`config.mk`:
```
export PLATFORM = asap7
export DESIGN_NAME = hazard_stall_controller
export DESIGN_NICKNAME = d
export VERILOG_FILES = /design/src/rtl/hazard_stall_controller.sv
export SDC_FILE = /design/constraint.sdc
export NUM_CORES = 1
export LEC_CHECK = 0
export BUFFER_PORTS_ARGS = -buffer_cell BUFx2_ASAP7_75t_R
export CORE_AREA = 1 1 5.1 5.3
export CORNER = BC
export CTS_BUF_LIST = BUFx8_ASAP7_75t_R
export DETAILED_ROUTE_END_ITERATION = 6
export DIE_AREA = 0 0 6.1 6.3
export GPL_TIMING_DRIVEN = 0
export PLACE_DENSITY = 0.74
export SYNTH_ARGS = -nofsm -noshare
export SYNTH_HDL_FRONTEND = slang
export SYNTH_SLANG_ARGS = --single-unit
```
`constraint.sdc`:
```
# times in ps, capacitances in fF
create_clock -name clk -period 160 [get_ports clk]
set_input_delay 24 -clock clk [delete_from_list [all_inputs] [get_ports clk]]
set_output_delay 24 -clock clk [all_outputs]
set_load 2 [all_outputs]
```
`src/rtl/hazard_stall_controller.sv`:
```
// Load-use / taken-branch hazard sequencer for the 5-stage pipeline with Mealy stall, flush and bubble outputs.
// Optional macro HAZARD_PERF_CNT_EN adds saturating stall_cycles / flush_cycles counters.
module hazard_stall_controller #(
    parameter int unsigned REG_ADDR_W   = 5,
    parameter int unsigned LOAD_BUBBLES = 1,
    parameter int unsigned FLUSH_CYCLES = 2
) (
    input  logic                  clk,
    input  logic                  reset,
    input  logic [REG_ADDR_W-1:0] id_rs,
    input  logic [REG_ADDR_W-1:0] id_rt,
    input  logic                  id_uses_rt,
    input  logic                  ex_mem_read,
    input  logic [REG_ADDR_W-1:0] ex_rd,
    input  logic                  ex_branch_taken,
    output logic                  pc_stall,
    output logic                  if_id_stall,
    output logic                  if_id_flush,
    output logic                  id_ex_bubble,
    output logic                  stall_flag_if,
    output logic                  stall_flag_id,
    output logic                  stall_flag_ex,
    output logic                  busy
`ifdef HAZARD_PERF_CNT_EN
   ,output logic [15:0]           stall_cycles,
    output logic [15:0]           flush_cycles
`endif
);

    typedef enum logic [1:0] {
        RUN        = 2'd0,
        LOAD_STALL = 2'd1,
        FLUSH      = 2'd2
    } state_e;

    // Counter preloads: number of further cycles to spend after the entry cycle.
    localparam logic [1:0] LOAD_RELOAD  = (LOAD_BUBBLES > 1) ? 2'(LOAD_BUBBLES - 2) : 2'd0;
    localparam logic [1:0] FLUSH_RELOAD = (FLUSH_CYCLES > 1) ? 2'(FLUSH_CYCLES - 2) : 2'd0;

    state_e     state_q, state_d;
    logic [1:0] cnt_q, cnt_d;
    logic       hazard;
    logic       stall_c, flush_c;

    assign hazard = ex_mem_read && (ex_rd != '0) &&
                    ((ex_rd == id_rs) || (id_uses_rt && (ex_rd == id_rt)));

    always_comb begin
        state_d = state_q;
        cnt_d   = cnt_q;
        stall_c = 1'b0;
        flush_c = 1'b0;
        unique case (state_q)
            RUN: begin
                if (ex_branch_taken) begin
                    flush_c = 1'b1;
                    if (FLUSH_CYCLES > 1) begin
                        state_d = FLUSH;
                        cnt_d   = FLUSH_RELOAD;
                    end
                end else if (hazard) begin
                    stall_c = 1'b1;
                    if (LOAD_BUBBLES > 1) begin
                        state_d = LOAD_STALL;
                        cnt_d   = LOAD_RELOAD;
                    end
                end
            end
            LOAD_STALL: begin
                if (ex_branch_taken) begin
                    flush_c = 1'b1;
                    state_d = (FLUSH_CYCLES > 1) ? FLUSH : RUN;
                    cnt_d   = FLUSH_RELOAD;
                end else begin
                    stall_c = 1'b1;
                    if (cnt_q == '0) begin
                        state_d = RUN;
                    end else begin
                        cnt_d = cnt_q - 2'd1;
                    end
                end
            end
            FLUSH: begin
                // Hazards are ignored: the instruction in ID is being squashed anyway.
                flush_c = 1'b1;
                if (ex_branch_taken) begin
                    cnt_d = FLUSH_RELOAD;
                end else if (cnt_q == '0) begin
                    state_d = RUN;
                end else begin
                    cnt_d = cnt_q - 2'd1;
                end
            end
            default: begin
                state_d = RUN;
                cnt_d   = '0;
            end
        endcase
    end

    always_ff @(posedge clk) begin
        if (reset) begin
            state_q <= RUN;
            cnt_q   <= '0;
        end else begin
            state_q <= state_d;
            cnt_q   <= cnt_d;
        end
    end

    // Every output is forced low while reset is asserted.
    assign pc_stall      = !reset && stall_c;
    assign if_id_stall   = !reset && stall_c;
    assign if_id_flush   = !reset && flush_c;
    assign id_ex_bubble  = !reset && (stall_c || flush_c);
    assign busy          = !reset && (state_q != RUN);
    assign stall_flag_if = pc_stall;
    assign stall_flag_id = if_id_stall || if_id_flush;
    assign stall_flag_ex = id_ex_bubble;

`ifdef HAZARD_PERF_CNT_EN
    logic [15:0] stall_cycles_q;
    logic [15:0] flush_cycles_q;

    always_ff @(posedge clk) begin
        if (reset) begin
            stall_cycles_q <= '0;
            flush_cycles_q <= '0;
        end else begin
            if (pc_stall && (stall_cycles_q != '1)) begin
                stall_cycles_q <= stall_cycles_q + 16'd1;
            end
            if (if_id_flush && (flush_cycles_q != '1)) begin
                flush_cycles_q <= flush_cycles_q + 16'd1;
            end
        end
    end

    assign stall_cycles = stall_cycles_q;
    assign flush_cycles = flush_cycles_q;
`endif

endmodule

```
`asap7_excerpts/config.mk`:
```
# From asap7/config.mk (excerpt)
# A value set with ?= is a default, which the design's own settings replace.
export DONT_USE_CELLS          = *x1p*_ASAP7* *xp*_ASAP7*
export DONT_USE_CELLS          += SDF* ICG*
export MIN_ROUTING_LAYER       ?= M2
export MIN_CLK_ROUTING_LAYER   ?= M4
export MAX_ROUTING_LAYER       ?= M7
```
`asap7_excerpts/tech.lef`:
```
# From asap7/lef/asap7_tech_1x_201209.lef (excerpt)
LAYER M2
  TYPE ROUTING ;
  DIRECTION HORIZONTAL ;
  WIDTH 0.018 ;
  PITCH 0.045 0.036 ;
END M2
LAYER M3
  TYPE ROUTING ;
  DIRECTION VERTICAL ;
  PITCH 0.036 ;
  WIDTH 0.018 ;
END M3
LAYER M4
  TYPE ROUTING ;
  DIRECTION HORIZONTAL ;
  PITCH 0.048 ;
  WIDTH 0.024 ;
END M4
LAYER M5
  TYPE ROUTING ;
  DIRECTION VERTICAL ;
  PITCH 0.048 ;
  WIDTH 0.024 ;
END M5
LAYER M6
  TYPE ROUTING ;
  DIRECTION HORIZONTAL ;
  PITCH 0.064 ;
  WIDTH 0.032 ;
END M6
LAYER M7
  TYPE ROUTING ;
  DIRECTION VERTICAL ;
  PITCH 0.064 ;
  WIDTH 0.032 ;
  TYPE ROUTING ;
  DIRECTION VERTICAL ;
END M7
# From asap7/lef/asap7sc7p5t_28_R_1x_220121a.lef (excerpt)
SITE asap7sc7p5t
  CLASS CORE ;
  SIZE 0.054 BY 0.270 ;
END asap7sc7p5t
```
`asap7_excerpts/setRC.tcl`:
```
# From asap7/setRC.tcl (excerpt)
# Resistance in kohm and capacitance in fF, per um of wire. Final timing uses extracted values instead.
set_layer_rc -layer M2 -resistance 4.62311E-02 -capacitance 1.84542E-01
set_layer_rc -layer M3 -resistance 3.63251E-02 -capacitance 1.53955E-01
set_layer_rc -layer M4 -resistance 2.03083E-02 -capacitance 1.89434E-01
set_layer_rc -layer M5 -resistance 1.93005E-02 -capacitance 1.71593E-01
set_layer_rc -layer M6 -resistance 1.18619E-02 -capacitance 1.76146E-01
set_layer_rc -layer M7 -resistance 1.25311E-02 -capacitance 1.47030E-01
set_wire_rc -signal -resistance 3.23151E-02 -capacitance 1.73323E-01
set_wire_rc -clock -resistance 5.13971E-02 -capacitance 1.44549E-01
```
`asap7_excerpts/cells.lib`:
```
/* An excerpt, not the whole library; the values are those that the flow read. Cells: for some kinds
   of gate, the type with the most total area after synthesis of run 1. Some cells of the worst
   setup path after layout of run 1 are included. Some of that path's arcs have their delay table,
   with only the index points near the path's slews and loads. Of an arc's conditions, only those
   that set its delay on the path are kept. All files have the units and conditions of the first.
   Everything else is left out. */
/* asap7/lib/NLDM/asap7sc7p5t_INVBUF_RVT_FF_nldm_220122.lib.gz */
library (asap7sc7p5t_INVBUF_RVT_FF_nldm_211120) {
  delay_model : table_lookup;
  capacitive_load_unit (1,ff);
  leakage_power_unit : "1pW";
  time_unit : "1ps";
  voltage_unit : "1V";
  input_threshold_pct_fall : 50;
  input_threshold_pct_rise : 50;
  nom_temperature : 0;
  nom_voltage : 0.77;
  output_threshold_pct_fall : 50;
  output_threshold_pct_rise : 50;
  slew_lower_threshold_pct_fall : 10;
  slew_lower_threshold_pct_rise : 10;
  slew_upper_threshold_pct_fall : 90;
  slew_upper_threshold_pct_rise : 90;
  operating_conditions (PVT_0P77V_0C) {
    process : 1;
    temperature : 0;
    voltage : 0.77;
  }
  lu_table_template (delay_template_7x7_x1) {
    variable_1 : input_net_transition;
    variable_2 : total_output_net_capacitance;
  }
  cell (BUFx3_ASAP7_75t_R) {
    area : 0.08748;
    pin (Y) {
      direction : output;
      function : "A";
      timing () {
        related_pin : "A";
        timing_sense : positive_unate;
        timing_type : combinational;
        cell_rise (delay_template_7x7_x1) {
          index_1 ("10, 20");
          index_2 ("1.44, 2.88");
          values ( \
            "13.1278, 14.7776", \
            "15.8255, 17.495" \
          );
        }
      }
    }
    pin (A) {
      direction : input;
      capacitance : 0.693513;
      rise_capacitance : 0.693366;
      fall_capacitance : 0.693513;
    }
  }
  cell (INVx2_ASAP7_75t_R) {
    area : 0.05832;
    pin (Y) {
      direction : output;
      function : "!A";
      timing () {
        related_pin : "A";
        timing_sense : negative_unate;
        timing_type : combinational;
        cell_fall (delay_template_7x7_x1) {
          index_1 ("5, 10");
          index_2 ("1.44, 2.88");
          values ( \
            "4.47426, 6.20442", \
            "5.5889, 7.70026" \
          );
        }
      }
    }
    pin (A) {
      direction : input;
      capacitance : 1.32045;
      rise_capacitance : 1.31949;
      fall_capacitance : 1.32045;
    }
  }
}
/* asap7/lib/NLDM/asap7sc7p5t_OA_RVT_FF_nldm_211120.lib.gz */
library (asap7sc7p5t_OA_RVT_FF_nldm_211120) {
  lu_table_template (delay_template_7x7_x1) {
    variable_1 : input_net_transition;
    variable_2 : total_output_net_capacitance;
  }
  cell (OA21x2_ASAP7_75t_R) {
    area : 0.10206;
    leakage_power () {
      value : 118.393;
    }
    pin (Y) {
      direction : output;
      function : "(A1 * B) + (A2 * B)";
      timing () {
        related_pin : "B";
        timing_sense : positive_unate;
        timing_type : combinational;
        when : "(A1 * !A2)";
        cell_fall (delay_template_7x7_x1) {
          index_1 ("10, 20, 40");
          index_2 ("1.44, 2.88");
          values ( \
            "14.1212, 16.2854", \
            "17.225, 19.4093", \
            "21.69, 24.0173" \
          );
        }
      }
    }
    pin (A1) {
      direction : input;
      capacitance : 0.618357;
      rise_capacitance : 0.61012;
      fall_capacitance : 0.618357;
    }
    pin (A2) {
      direction : input;
      capacitance : 0.64849;
      rise_capacitance : 0.64849;
      fall_capacitance : 0.648421;
    }
    pin (B) {
      direction : input;
      capacitance : 0.636321;
      rise_capacitance : 0.636321;
      fall_capacitance : 0.629252;
    }
  }
}
/* asap7/lib/NLDM/asap7sc7p5t_SIMPLE_RVT_FF_nldm_211120.lib.gz */
library (asap7sc7p5t_SIMPLE_RVT_FF_nldm_250407) {
  lu_table_template (delay_template_7x7) {
    variable_1 : input_net_transition;
    variable_2 : total_output_net_capacitance;
  }
  cell (NAND2x2_ASAP7_75t_R) {
    area : 0.1458;
    pin (Y) {
      direction : output;
      function : "(!A) + (!B)";
      timing () {
        related_pin : "B";
        timing_sense : negative_unate;
        timing_type : combinational;
        cell_rise (delay_template_7x7) {
          index_1 ("10, 20");
          index_2 ("1.44, 2.88");
          values ( \
            "7.92297, 10.0419", \
            "10.1703, 12.9648" \
          );
        }
      }
    }
    pin (A) {
      direction : input;
      capacitance : 2.09909;
      rise_capacitance : 2.09909;
      fall_capacitance : 2.03619;
    }
    pin (B) {
      direction : input;
      capacitance : 2.22176;
      rise_capacitance : 2.21795;
      fall_capacitance : 2.22176;
    }
  }
  cell (XNOR2x2_ASAP7_75t_R) {
    area : 0.16038;
    cell_leakage_power : 154.365;
    leakage_power () {
      value : 154.365;
    }
    pin (Y) {
      direction : output;
      function : "(A * B) + (!A * !B)";
    }
    pin (A) {
      direction : input;
      capacitance : 1.08224;
      rise_capacitance : 1.07583;
      fall_capacitance : 1.08224;
    }
    pin (B) {
      direction : input;
      capacitance : 1.01434;
      rise_capacitance : 1.01434;
      fall_capacitance : 0.918217;
    }
  }
}
/* asap7/lib/NLDM/asap7sc7p5t_SEQ_RVT_FF_nldm_220123.lib */
library (asap7sc7p5t_SEQ_RVT_FF_nldm_220123) {
  lu_table_template (delay_template_7x7) {
    variable_1 : input_net_transition;
    variable_2 : total_output_net_capacitance;
  }
  cell (DFFHQNx1_ASAP7_75t_R) {
    area : 0.2916;
    leakage_power () {
      value : 150.698;
    }
    pin (QN) {
      direction : output;
      function : "IQN";
      timing () {
        related_pin : "CLK";
        timing_sense : non_unate;
        timing_type : rising_edge;
        cell_rise (delay_template_7x7) {
          index_1 ("5, 10, 20");
          index_2 ("0.72, 1.44");
          values ( \
            "33.7549, 37.0862", \
            "35.3278, 38.6193", \
            "37.8917, 41.225" \
          );
        }
      }
    }
    pin (CLK) {
      direction : input;
      capacitance : 0.52201;
      rise_capacitance : 0.517449;
      fall_capacitance : 0.52201;
    }
    pin (D) {
      direction : input;
      capacitance : 0.62135;
      rise_capacitance : 0.62135;
      fall_capacitance : 0.619256;
    }
    ff (IQN,IQNN) {
      clocked_on : "CLK";
      next_state : "!D";
    }
  }
}
```
# Cells and area after synthesis of run 1, for the excerpt's cell types
# lib_cell n area_um2
set synth_cells_by_type {}
lappend synth_cells_by_type {DFFHQNx1 4 1.166}
lappend synth_cells_by_type {XNOR2x2 7 1.123}
lappend synth_cells_by_type {OA21x2 5 0.510}
lappend synth_cells_by_type {BUFx3 1 0.087}
lappend synth_cells_by_type {INVx2 1 0.058}
lappend synth_cells_by_type {{other types (17)} 33 2.974}
lappend synth_cells_by_type {{all cells} 51 5.919}

# Cell delays on the worst setup path of the routed design of run 1
# With extracted wires. A load is pins plus wire; the timer also models wire resistance, so a delay can differ from the table's value at that load.
dict set report layout_launch {
  kind {reg2out}
  launch_clk_at_ps 30.5
}
# lib_cell pins edges input_wire_delay_ps input_slew_ps load_fF cell_delay_ps
set layout_arcs {}
lappend layout_arcs {DFFHQNx1 {CLK -> QN} {rise -> rise} 0.0 6.7 1.36 37.2}
lappend layout_arcs {BUFx6f {A -> Y} {rise -> rise} 0.1 16.7 5.64 15.9}
lappend layout_arcs {INVx2 {A -> Y} {rise -> fall} 0.6 9.6 0.82 4.6}
lappend layout_arcs {OR4x1 {A -> Y} {fall -> fall} 0.1 4.7 1.97 26.2}
lappend layout_arcs {OA21x2 {B -> Y} {fall -> fall} 0.2 16.8 2.57 17.8}
lappend layout_arcs {NAND2x2 {B -> Y} {fall -> rise} 0.4 11.3 2.21 9.4}
lappend layout_arcs {BUFx3 {A -> Y} {rise -> rise} 0.1 14.4 1.51 14.3}
lappend layout_arcs {BUFx6f {A -> Y} {rise -> rise} 0.2 6.6 2.15 11.2}
dict set report layout_capture {
  t_arrival_ps 168.8
  t_required_ps 136.0
  path_slack_ps -32.8
}

==> summary.txt, run 1 <==
Global route
  – First-pass GRT wire length: 243 microns
  – Grt ovf: 0
  – Number of global-route vias before repair: 628
  – Gr usage total: 4.79%
  – Largest net degree at the start of global routing: 7

Placement
  – Pre-CTS setup slack: -15.6 ps
  – # port buffers: 27
  – DP Area: 8.76 sq um
  – Gpl congestion: 0.489
  – Post-DP HPWL: 115 microns

Clocking
  – Clock buffer depth: 2
  – Reg clk slew, reported paths: 7 ps
  – Root Driver: BUFx8
  – H-tree depth: 1
  – Skew-Pair Late Insertion Delay: 31 ps
  – CTS tree: done
  – TritonCTS Buffers: 3
  – Clock Sinks: 4
  – Post-CTS Hold Fix Bufs: 0

Setup path
  – Type of the worst setup path: reg -> out
  – Slowest Stage Delay on Critical Path: 37 ps
  – Worst Path Required: 136 ps
  – CP Max Fanout: 6
  – Critical Path Most Common Cell: BUFx6f
  – Critical Path AT: 169 ps
  – Critical Path, Cell by Cell: BUFx6f, INVx2, OR4x1, OA21x2, NAND2x2, BUFx3, BUFx6f
  – Element type at the critical path end: output pin
  – Slowest cell on the critical path: DFFHQNx1
  – CP Launch Type: register

Yosys
  – Sequential-to-total area share from yosys stat: 19.7%
  – Distinct cells, synth: 22
  – Register bit count reported by yosys: 4
  – Ys Warns: 1
  – Post-Syn Area: 5.92 sq um
  – Mapped Nets: 71
  – Cells after synthesis: 51
  – Synth Area per Inst: 0.116 sq um

STA
  – RSZ-0062 raised after global routing: true
  – Final Hold Fails: 0
  – Layout Skew: 0.500 ps
  – Count of final setup violators: 7
  – Count of pins over their slew limit: 0
  – Slew Limit Headroom: 92.1%
  – Tmin final: 193 ps
  – FMAX: 5190 MHz
  – Worst Max-Slew Pin Slew: 25.4 ps
  – Period utilization: 120%
  – Setup ws final: -32.8 ps

Route
  – DRC: 0
  – Total wire length: 135 microns
  – Detailed router's first-iteration violation count: 16
  – Wirelength per Cell: 1.17 microns
  – Final ANT Viol Nets: 0
  – Post-DR vias/cell: 4.79
  – Via count: 551
  – 1st-pass router iterations: 2

Floorplanning
  – Core area: 16.4 sq um
  – DIE WIDTH: 6.10 microns
  – Starting Density: 36.1%
  – Cell row count: 15
  – IO Count: 28
  – Die Ht: 6.30 microns
  – Die ar.: 38.4 sq um

Layout
  – Fillers: 85
  – Final Core Density: 61.4%
  – Commonest non-fill, non-tap cell in the layout: BUFx2
  – ANT cells: 0
  – Finished Cell Area: 10.1 sq um
  – Commonest cells after routing, fill and taps aside: 23 x BUFx2, 9 x BUFx3, 7 x XNOR2x2
  – Net count, final: 107
  – Share of post-route cells with drive strength above 1: 70.6%
  – P&R area growth vs syn: 70.2%

Outcome
  – Failing checks: setup timing
  – Status: complete, but fails checks

Pwr
  – Power Total: 0.198 mW
  – Peak supply drop: 0.00622 V
  – Pleak: 7.01 nW
  – Pwr Density: 19600 mW/mm^2

Flow run
  – MaxCap Viol Count: 0

Hold path
  – HP Class: in -> reg
## final cells by class
cell class	instances	area (sq um)	share of cell area, %
Tap cell	30	0.875	8.68
Inverter	8	0.379	3.76
Buffer	5	0.481	4.78
Multi-Input combinational cell	34	4.07	40.4
Clock buffer	3	0.525	5.21
Timing Repair Buffer	31	2.57	25.5
Sequential cell	4	1.18	11.7
## logic make-up (layout without fill, tap and decap cells)
group / Yosys count / count (layout) / share of synthesized area [%]
DFF: 4 / 4 / 19.7
buffers and inverters: 13 / 47 / 12.6
xor gates and xnor gates: 8 / 8 / 21.7
adders and majority gates: 1 / 1 / 2.22
and+or+nand+nor: 16 / 16 / 25.9
AOI/OAI and AO/OA: 9 / 9 / 18.0
## report_power, final
part	switching [mW]	total, mW	internal, mW	leakage, nW
registers	0.000234	0.0390	0.0387	0.704
clock network	0.0184	0.103	0.0842	0.457
logic	0.0206	0.0560	0.0354	5.85
## metrics by stage
stage | hold WS [ps] | TNS (ps) | std cells
3_3_place_gp | 44.8 | -59.5 | 108
3_5_place_dp | 45.4 | -62.8 | 108
2_1_floorplan | 29.6 | 0 | 51
6_report | 13.9 | -169 | 115
5_1_grt | 14.0 | -207 | 115
4_1_cts | 13.8 | -167 | 114
## synth_stat cells
master	instances	area, sq um
AND4x2	1	0.117
AND2x2	1	0.0875
NOR2x1	2	0.175
NAND2x1	4	0.350
OR4x1	1	0.102
XOR2x2	1	0.160
AND4x1	2	0.204
INVx2	1	0.0583
OR5x1	1	0.117
BUFx2	4	0.292
MAJx2	1	0.131
OA21x2	5	0.510
AND5x1	1	0.117
AOI22x1	1	0.146
XNOR2x2	7	1.12
BUFx3	1	0.0875
OAI21x1	1	0.117
INVx1	7	0.306
AOI21x1	1	0.117
OA222x2	1	0.175
DFFHQNx1	4	1.17
AND3x1	3	0.262
## worst max-delay path: cells and delay by family (launching register included)
kind,cells,cell delay [ps]
buffers and inverters,4,46
DFF,1,37
AOI/OAI and AO/OA,1,18
and+or+nand+nor,2,36
## layer usage
metal / vias up / wire length [microns] / GRT usage, %
M7: - / 0 / 0
M6: 0 / 0 / 0
M5: 0 / 7 / 2.18
M4: 12 / 21 / 3.90
M3: 32 / 62 / 8.95
M2: 268 / 44 / 8.67
M1: 239 / - / -
## flip-flops by register name, summed over array words and instances, names as in the netlist
register / flops
cnt_q: 2
state_q: 2
## repair_timing
| item | in CTS | in global routing |
|---|---|---|
| pin swaps | 1 | 1 |
| cloned | 0 | 0 |
| setup endpoints to repair | 7 | 7 |
| setup buffers | 3 | 1 |
| gates resized for setup | 14 | 1 |
## worst paths after layout
| kind | to | start | slack (ps) | cells past startpoint |
|---|---|---|---|---|
| worst max-delay path | stall_flag_id | state_q[1]$_SDFFE_PP0P_ | -33 | 7 |
| worst min-delay path | state_q[1]$_SDFFE_PP0P_ | ex_branch_taken | 14 | 2 |
| worst max register to register | cnt_q[0]$_SDFFE_PP0P_ | state_q[1]$_SDFFE_PP0P_ | 23 | 5 |
| worst min register to register | cnt_q[1]$_SDFFE_PP0P_ | cnt_q[1]$_SDFFE_PP0P_ | 46 | 2 |
Power figures use the tool's default switching activity.
==> inputs of run 2 (changes only) <==
--- a/config.mk
+++ b/config.mk
@@ -12,7 +12,9 @@
 export DETAILED_ROUTE_END_ITERATION = 6
 export DIE_AREA = 0 0 6.1 6.3
 export GPL_TIMING_DRIVEN = 0
-export PLACE_DENSITY = 0.74
+export MAX_ROUTING_LAYER = M5
+export PLACE_DENSITY = 0.77
+export SLEW_MARGIN = 20
 export SYNTH_ARGS = -nofsm -noshare
 export SYNTH_HDL_FRONTEND = slang
 export SYNTH_SLANG_ARGS = --single-unit
==> constraint.sdc (replaced) <==
# times in ps, capacitances in fF
create_clock -name clk -period 170 [get_ports clk]
set_input_delay 25.5 -clock clk [delete_from_list [all_inputs] [get_ports clk]]
set_output_delay 25.5 -clock clk [all_outputs]
set_load 2 [all_outputs]
==> run 2 against run 1 <==
  * The run still ends with setup timing unresolved
  * Global-route usage is 1.3 points higher
  * Sequential cell count stayed put
  * Count of clock-buffer cells in the layout stayed put
  * Design area is 0.87% higher
  * Worst setup slack better by 8.6 ps
  * Utilization is 0.53 points higher
  * Via count is 0.36% higher
  * Non-clock buffer count is 1 higher
  * Total power is 6.0% lower
  * First-iteration DRC count is 13% lower
  * Clock skew is 0.14 ps lower
  * Worst hold slack better by 1.5 ps
  * Largest power group unchanged
==> summary.txt, run 2 (same netlist as run 1, synthesis figures left out) <==
Placement
  – Post-DP HPWL: 114 microns
  – Gpl congestion: 0.534
  – DP Area: 8.76 sq um
  – Placed Cells: 108
  – # port buffers: 27

Pwr
  – Peak supply drop: 0.00567 V
  – Pwr Density: 18300 mW/mm^2
  – Pleak: 7.23 nW

Layout
  – Top flop regs: cnt_q (2), state_q (2)
  – Share of post-route cells with drive strength above 1: 69.8%
  – ANT cells: 0
  – Sequential cell area: 1.18 sq um
  – Final Core Density: 62.0%
  – Fillers: 94
  – Multi-input gate area: 4.01 sq um
  – Commonest non-fill, non-tap cell in the layout: BUFx2
  – Commonest cells after routing, fill and taps aside: 23 x BUFx2, 9 x BUFx3, 7 x XNOR2x2
  – Net count, final: 108
  – Non-filler cells, final: 116
  – P&R area growth vs syn: 71.7%
  – Finished Cell Area: 10.2 sq um

Setup path
  – CP Launch Type: register
  – Critical Path AT: 169 ps
  – Worst Path Required: 145 ps
  – Type of the worst setup path: reg -> out
  – Element type at the critical path end: output pin
  – CP Max Fanout: 4

Floorplanning
  – Starting Density: 36.1%
  – Cell row count: 15
  – Die ar.: 38.4 sq um
  – IO Count: 28
  – Core area: 16.4 sq um
  – DIE WIDTH: 6.10 microns
  – Die Ht: 6.30 microns

Clocking
  – Root Driver: BUFx8
  – CTS tree: done
  – H-tree depth: 1
  – Clock Sinks: 4
  – Reg clk slew, reported paths: 7 ps
  – Skew-Pair Late Insertion Delay: 31 ps
  – Clock buffer depth: 2
  – TritonCTS Buffers: 3

STA
  – Period utilization: 114%
  – Tmin final: 194 ps
  – Final hold slack: 15.5 ps
  – Count of final setup violators: 7
  – Worst Max-Slew Pin Slew: 25.4 ps
  – RSZ-0062 raised after global routing: true
  – Layout Skew: 0.361 ps
  – FMAX: 5150 MHz
  – TNS Setup: -113 ps
  – Setup ws final: -24.2 ps
  – Count of pins over their slew limit: 0
  – Final Hold Fails: 0
  – Slew Limit Headroom: 92.1%

Route
  – Via count: 553
  – 1st-pass router iterations: 2
  – M4 Wirelength: 17 microns
  – Detail Route M3 WL: 58 microns
  – Final ANT Viol Nets: 0
  – Post-DR vias/cell: 4.77
  – M2 Wirelength: 51 microns
  – Detailed router's first-iteration violation count: 14
  – DRC: 0
  – Total wire length: 135 microns
  – Wirelength per Cell: 1.16 microns

Global route
  – First-pass GRT wire length: 225 microns
  – Grt ovf: 0
  – Number of global-route vias before repair: 602
  – Largest net degree at the start of global routing: 7
  – Gr usage total: 6.10%

Outcome
  – Failing checks: setup timing
  – Status: complete, but fails checks

Hold path
  – HP Class: in -> reg

Flow run
  – MaxCap Viol Count: 0
run 2: layer usage:
metal	part of all wire, %	track usage [%]
M7	0	-
M6	0	-
M5	6.7	3.37
M4	13	3.21
M3	43	7.57
M2	38	9.41
run 2: area by class of cell:
| class | count | area share [%] |
|---|---|---|
| Sequential cell | 4 | 11.6 |
| Tap cell | 30 | 8.61 |
| Multi-Input combinational cell | 34 | 39.5 |
| Buffer | 5 | 4.73 |
| Clock buffer | 3 | 5.16 |
| Inverter | 8 | 3.73 |
| Timing Repair Buffer | 32 | 26.7 |
run 2: power breakdown:
part	leakage (nW)	total (mW)	internal [mW]	switching [mW]
clock	0.457	0.0962	0.0792	0.0170
sequential	0.704	0.0367	0.0365	0.000234
combinational	6.07	0.0529	0.0338	0.0191
total	7.23	0.186	0.149	0.0363
run 2: stage by stage:
| stage | setup WS (ps) | total power [mW] |
|---|---|---|
| after floorplan | 11.5 | 0.0647 |
| after global placement | -7.29 | 0.0830 |
| after detailed placement | -8.31 | 0.0833 |
| after CTS | -26.7 | 0.185 |
| after global routing | -28.4 | 0.192 |
| final | -24.2 | 0.186 |
run 2: worst max-delay path, cell delays in order (launching register included):
cell	delay (ps)
DFFHQNx1	38
BUFx6f	16
INVx2	4
OR4x1	26
OA21x2	16
NAND2x1	11
BUFx3	15
BUFx6f	11
run 2: worst paths after layout:
check	from	end	depth (start not counted)	slack, ps
max	state_q[1]$_SDFFE_PP0P_	stall_flag_ex	7	-24
min	ex_branch_taken	state_q[1]$_SDFFE_PP0P_	2	15
max reg2reg	state_q[1]$_SDFFE_PP0P_	cnt_q[0]$_SDFFE_PP0P_	6	21
min reg2reg	cnt_q[1]$_SDFFE_PP0P_	cnt_q[1]$_SDFFE_PP0P_	2	46
run 2: what timing repair did:
action                                  4_1_cts  5_1_grt
pin swaps                                     1        1
endpoints found under the setup margin        6        7
hold buffers                                  0        0
resized for setup                            13        3
setup buffers                                 2        3
==> inputs of run 3 (changes only) <==
--- a/config.mk
+++ b/config.mk
@@ -8,7 +8,7 @@
 export BUFFER_PORTS_ARGS = -buffer_cell BUFx2_ASAP7_75t_R
 export CORE_AREA = 1 1 5.1 5.3
 export CORNER = BC
-export CTS_BUF_LIST = BUFx8_ASAP7_75t_R
+export CTS_BUF_LIST = BUFx2_ASAP7_75t_R BUFx4_ASAP7_75t_R BUFx8_ASAP7_75t_R
 export DETAILED_ROUTE_END_ITERATION = 6
 export DIE_AREA = 0 0 6.1 6.3
 export GPL_TIMING_DRIVEN = 0
==> run 3 against run 2 <==
  * The flow still finishes with violations (setup timing)
  * Worst setup slack improved by 5.1 ps
  * Total power down 32%
  * Via count shrank 3.6%
  * Global-route usage shrank 0.13 points
  * Clock power is 61% lower
==> summary.txt, run 3 (same netlist as run 1, synthesis figures left out) <==
Floorplanning
  – Cell row count: 15
  – Starting Density: 36.1%
  – Core area: 16.4 sq um
  – Die ar.: 38.4 sq um
  – Die Ht: 6.30 microns
  – DIE WIDTH: 6.10 microns
  – IO Count: 28

Hold path
  – HP Class: in -> reg

Clocking
  – Reg clk slew, reported paths: 7 ps
  – TritonCTS Buffers: 3
  – Clock Sinks: 4
  – Root Driver: BUFx2
  – Skew-Pair Late Insertion Delay: 25 ps
  – CTS tree: done
  – H-tree depth: 1
  – Clock buffer depth: 2

Setup path
  – Critical Path, Cell by Cell: BUFx6f, INVx2, OR4x1, OA21x2, NAND2x1, BUFx3, BUFx6f
  – Critical Path AT: 164 ps
  – Type of the worst setup path: reg -> out
  – Critical Path Most Common Cell: BUFx6f
  – Element type at the critical path end: output pin
  – Slowest cell on the critical path: DFFHQNx1
  – Worst Path Required: 145 ps
  – Slowest Stage Delay on Critical Path: 38 ps
  – CP Max Fanout: 4
  – CP Launch Type: register

Route
  – Post-DR vias/cell: 4.68
  – Via count: 533
  – Wirelength per Cell: 1.15 microns
  – Detailed router's first-iteration violation count: 21
  – Final ANT Viol Nets: 0
  – DRC: 0
  – 1st-pass router iterations: 2
  – Total wire length: 131 microns

Placement
  – Placed Cells: 108
  – DP Area: 8.76 sq um
  – Gpl congestion: 0.534
  – Post-DP HPWL: 114 microns
  – # port buffers: 27

Pwr
  – Pwr Density: 13100 mW/mm^2
  – Pleak: 6.56 nW
  – Peak supply drop: 0.00326 V

Global route
  – Largest net degree at the start of global routing: 7
  – Grt ovf: 0
  – Number of global-route vias before repair: 595
  – Gr usage total: 5.98%
  – First-pass GRT wire length: 224 microns

Layout
  – P&R area growth vs syn: 63.3%
  – Share of post-route cells with drive strength above 1: 69.0%
  – Net count, final: 106
  – Commonest non-fill, non-tap cell in the layout: BUFx2
  – Finished Cell Area: 9.67 sq um
  – ANT cells: 0
  – Top flop regs: cnt_q (2), state_q (2)
  – Fillers: 99
  – Commonest cells after routing, fill and taps aside: 27 x BUFx2, 7 x XNOR2x2, 6 x INVx1, 6 x BUFx3
  – Non-filler cells, final: 114

Outcome
  – Failing checks: setup timing
  – Status: complete, but fails checks

STA
  – Period utilization: 111%
  – RSZ-0062 raised after global routing: true
  – Setup ws final: -19.1 ps
  – Count of final setup violators: 7
  – Final Hold Fails: 0
  – Worst Max-Slew Pin Slew: 29.6 ps
  – Layout Skew: 0.777 ps
  – Slew Limit Headroom: 90.7%
  – Count of pins over their slew limit: 0
  – Tmin final: 189 ps
  – Final hold slack: 20.7 ps
  – FMAX: 5290 MHz

Flow run
  – MaxCap Viol Count: 0
## run 3: cell count changes in the layout (fill, tap and decap cells not counted)
cell,previous run,this run
BUFx3,9,6
BUFx2,23,27
BUFx8,3,0
## run 3: path summary, 6_finish.rpt
check	startpoint	endpoint	slack [ps]	cells after the start
worst max-delay path	state_q[1]$_SDFFE_PP0P_	stall_flag_ex	-19	7
worst min-delay path	ex_branch_taken	state_q[1]$_SDFFE_PP0P_	21	2
worst max register to register	state_q[1]$_SDFFE_PP0P_	cnt_q[0]$_SDFFE_PP0P_	21	6
worst min register to register	cnt_q[1]$_SDFFE_PP0P_	cnt_q[1]$_SDFFE_PP0P_	45	2
## run 3: power by group
part	total, mW	switching [mW]	internal, mW	leakage, nW
clock network	0.0373	0.0141	0.0232	0.130
logic	0.0526	0.0190	0.0336	5.73
registers	0.0367	0.000234	0.0364	0.704
## run 3: repair_timing
| action | CTS | global route |
|---|---|---|
| hold buffers | 0 | 0 |
| setup buffers | 2 | 1 |
| setup endpoints to repair | 6 | 6 |
| gates resized for setup | 13 | 2 |
| pin swaps | 1 | 1 |
## run 3: area by class of cell
cell class | instances | area, sq um | share of cell area (%)
multi-input combinational | 34 | 4.01 | 41.5
timing repair buffer | 30 | 2.52 | 26.1
sequential | 4 | 1.18 | 12.2
tap | 30 | 0.875 | 9.05
buffer | 5 | 0.481 | 4.98
inverter | 8 | 0.379 | 3.92
clock buffer | 3 | 0.219 | 2.26
## run 3: layer usage
metal | up-vias | global-route usage [%] | routed length [microns]
M1 | 237 | - | -
M2 | 244 | 9.51 | 51
M3 | 41 | 7.73 | 55
M4 | 11 | 2.98 | 16
M5 | 0 | 2.72 | 8
M6 | 0 | - | 0
M7 | - | - | 0
## run 3: through the flow
step | setup slack (ps) | utilization, % | total power, mW | setup TNS, ps
4_1_cts | -21.8 | 58.0 | 0.126 | -83.8
6_report | -19.1 | 58.9 | 0.127 | -80.0
2_1_floorplan | 11.5 | - | 0.0647 | 0
5_1_grt | -24.7 | 58.9 | 0.132 | -119
3_5_place_dp | -8.31 | 53.4 | 0.0833 | -29.7
3_3_place_gp | -7.29 | 53.4 | 0.0830 | -26.7
## run 3: worst max-delay path, delay by kind of cell (launching register included)
family / cells / cell delay, ps
AND/OR/NAND/NOR: 2 / 37
AO/OA/AOI/OAI: 1 / 16
buffers and inverters: 4 / 46
flip-flops: 1 / 38
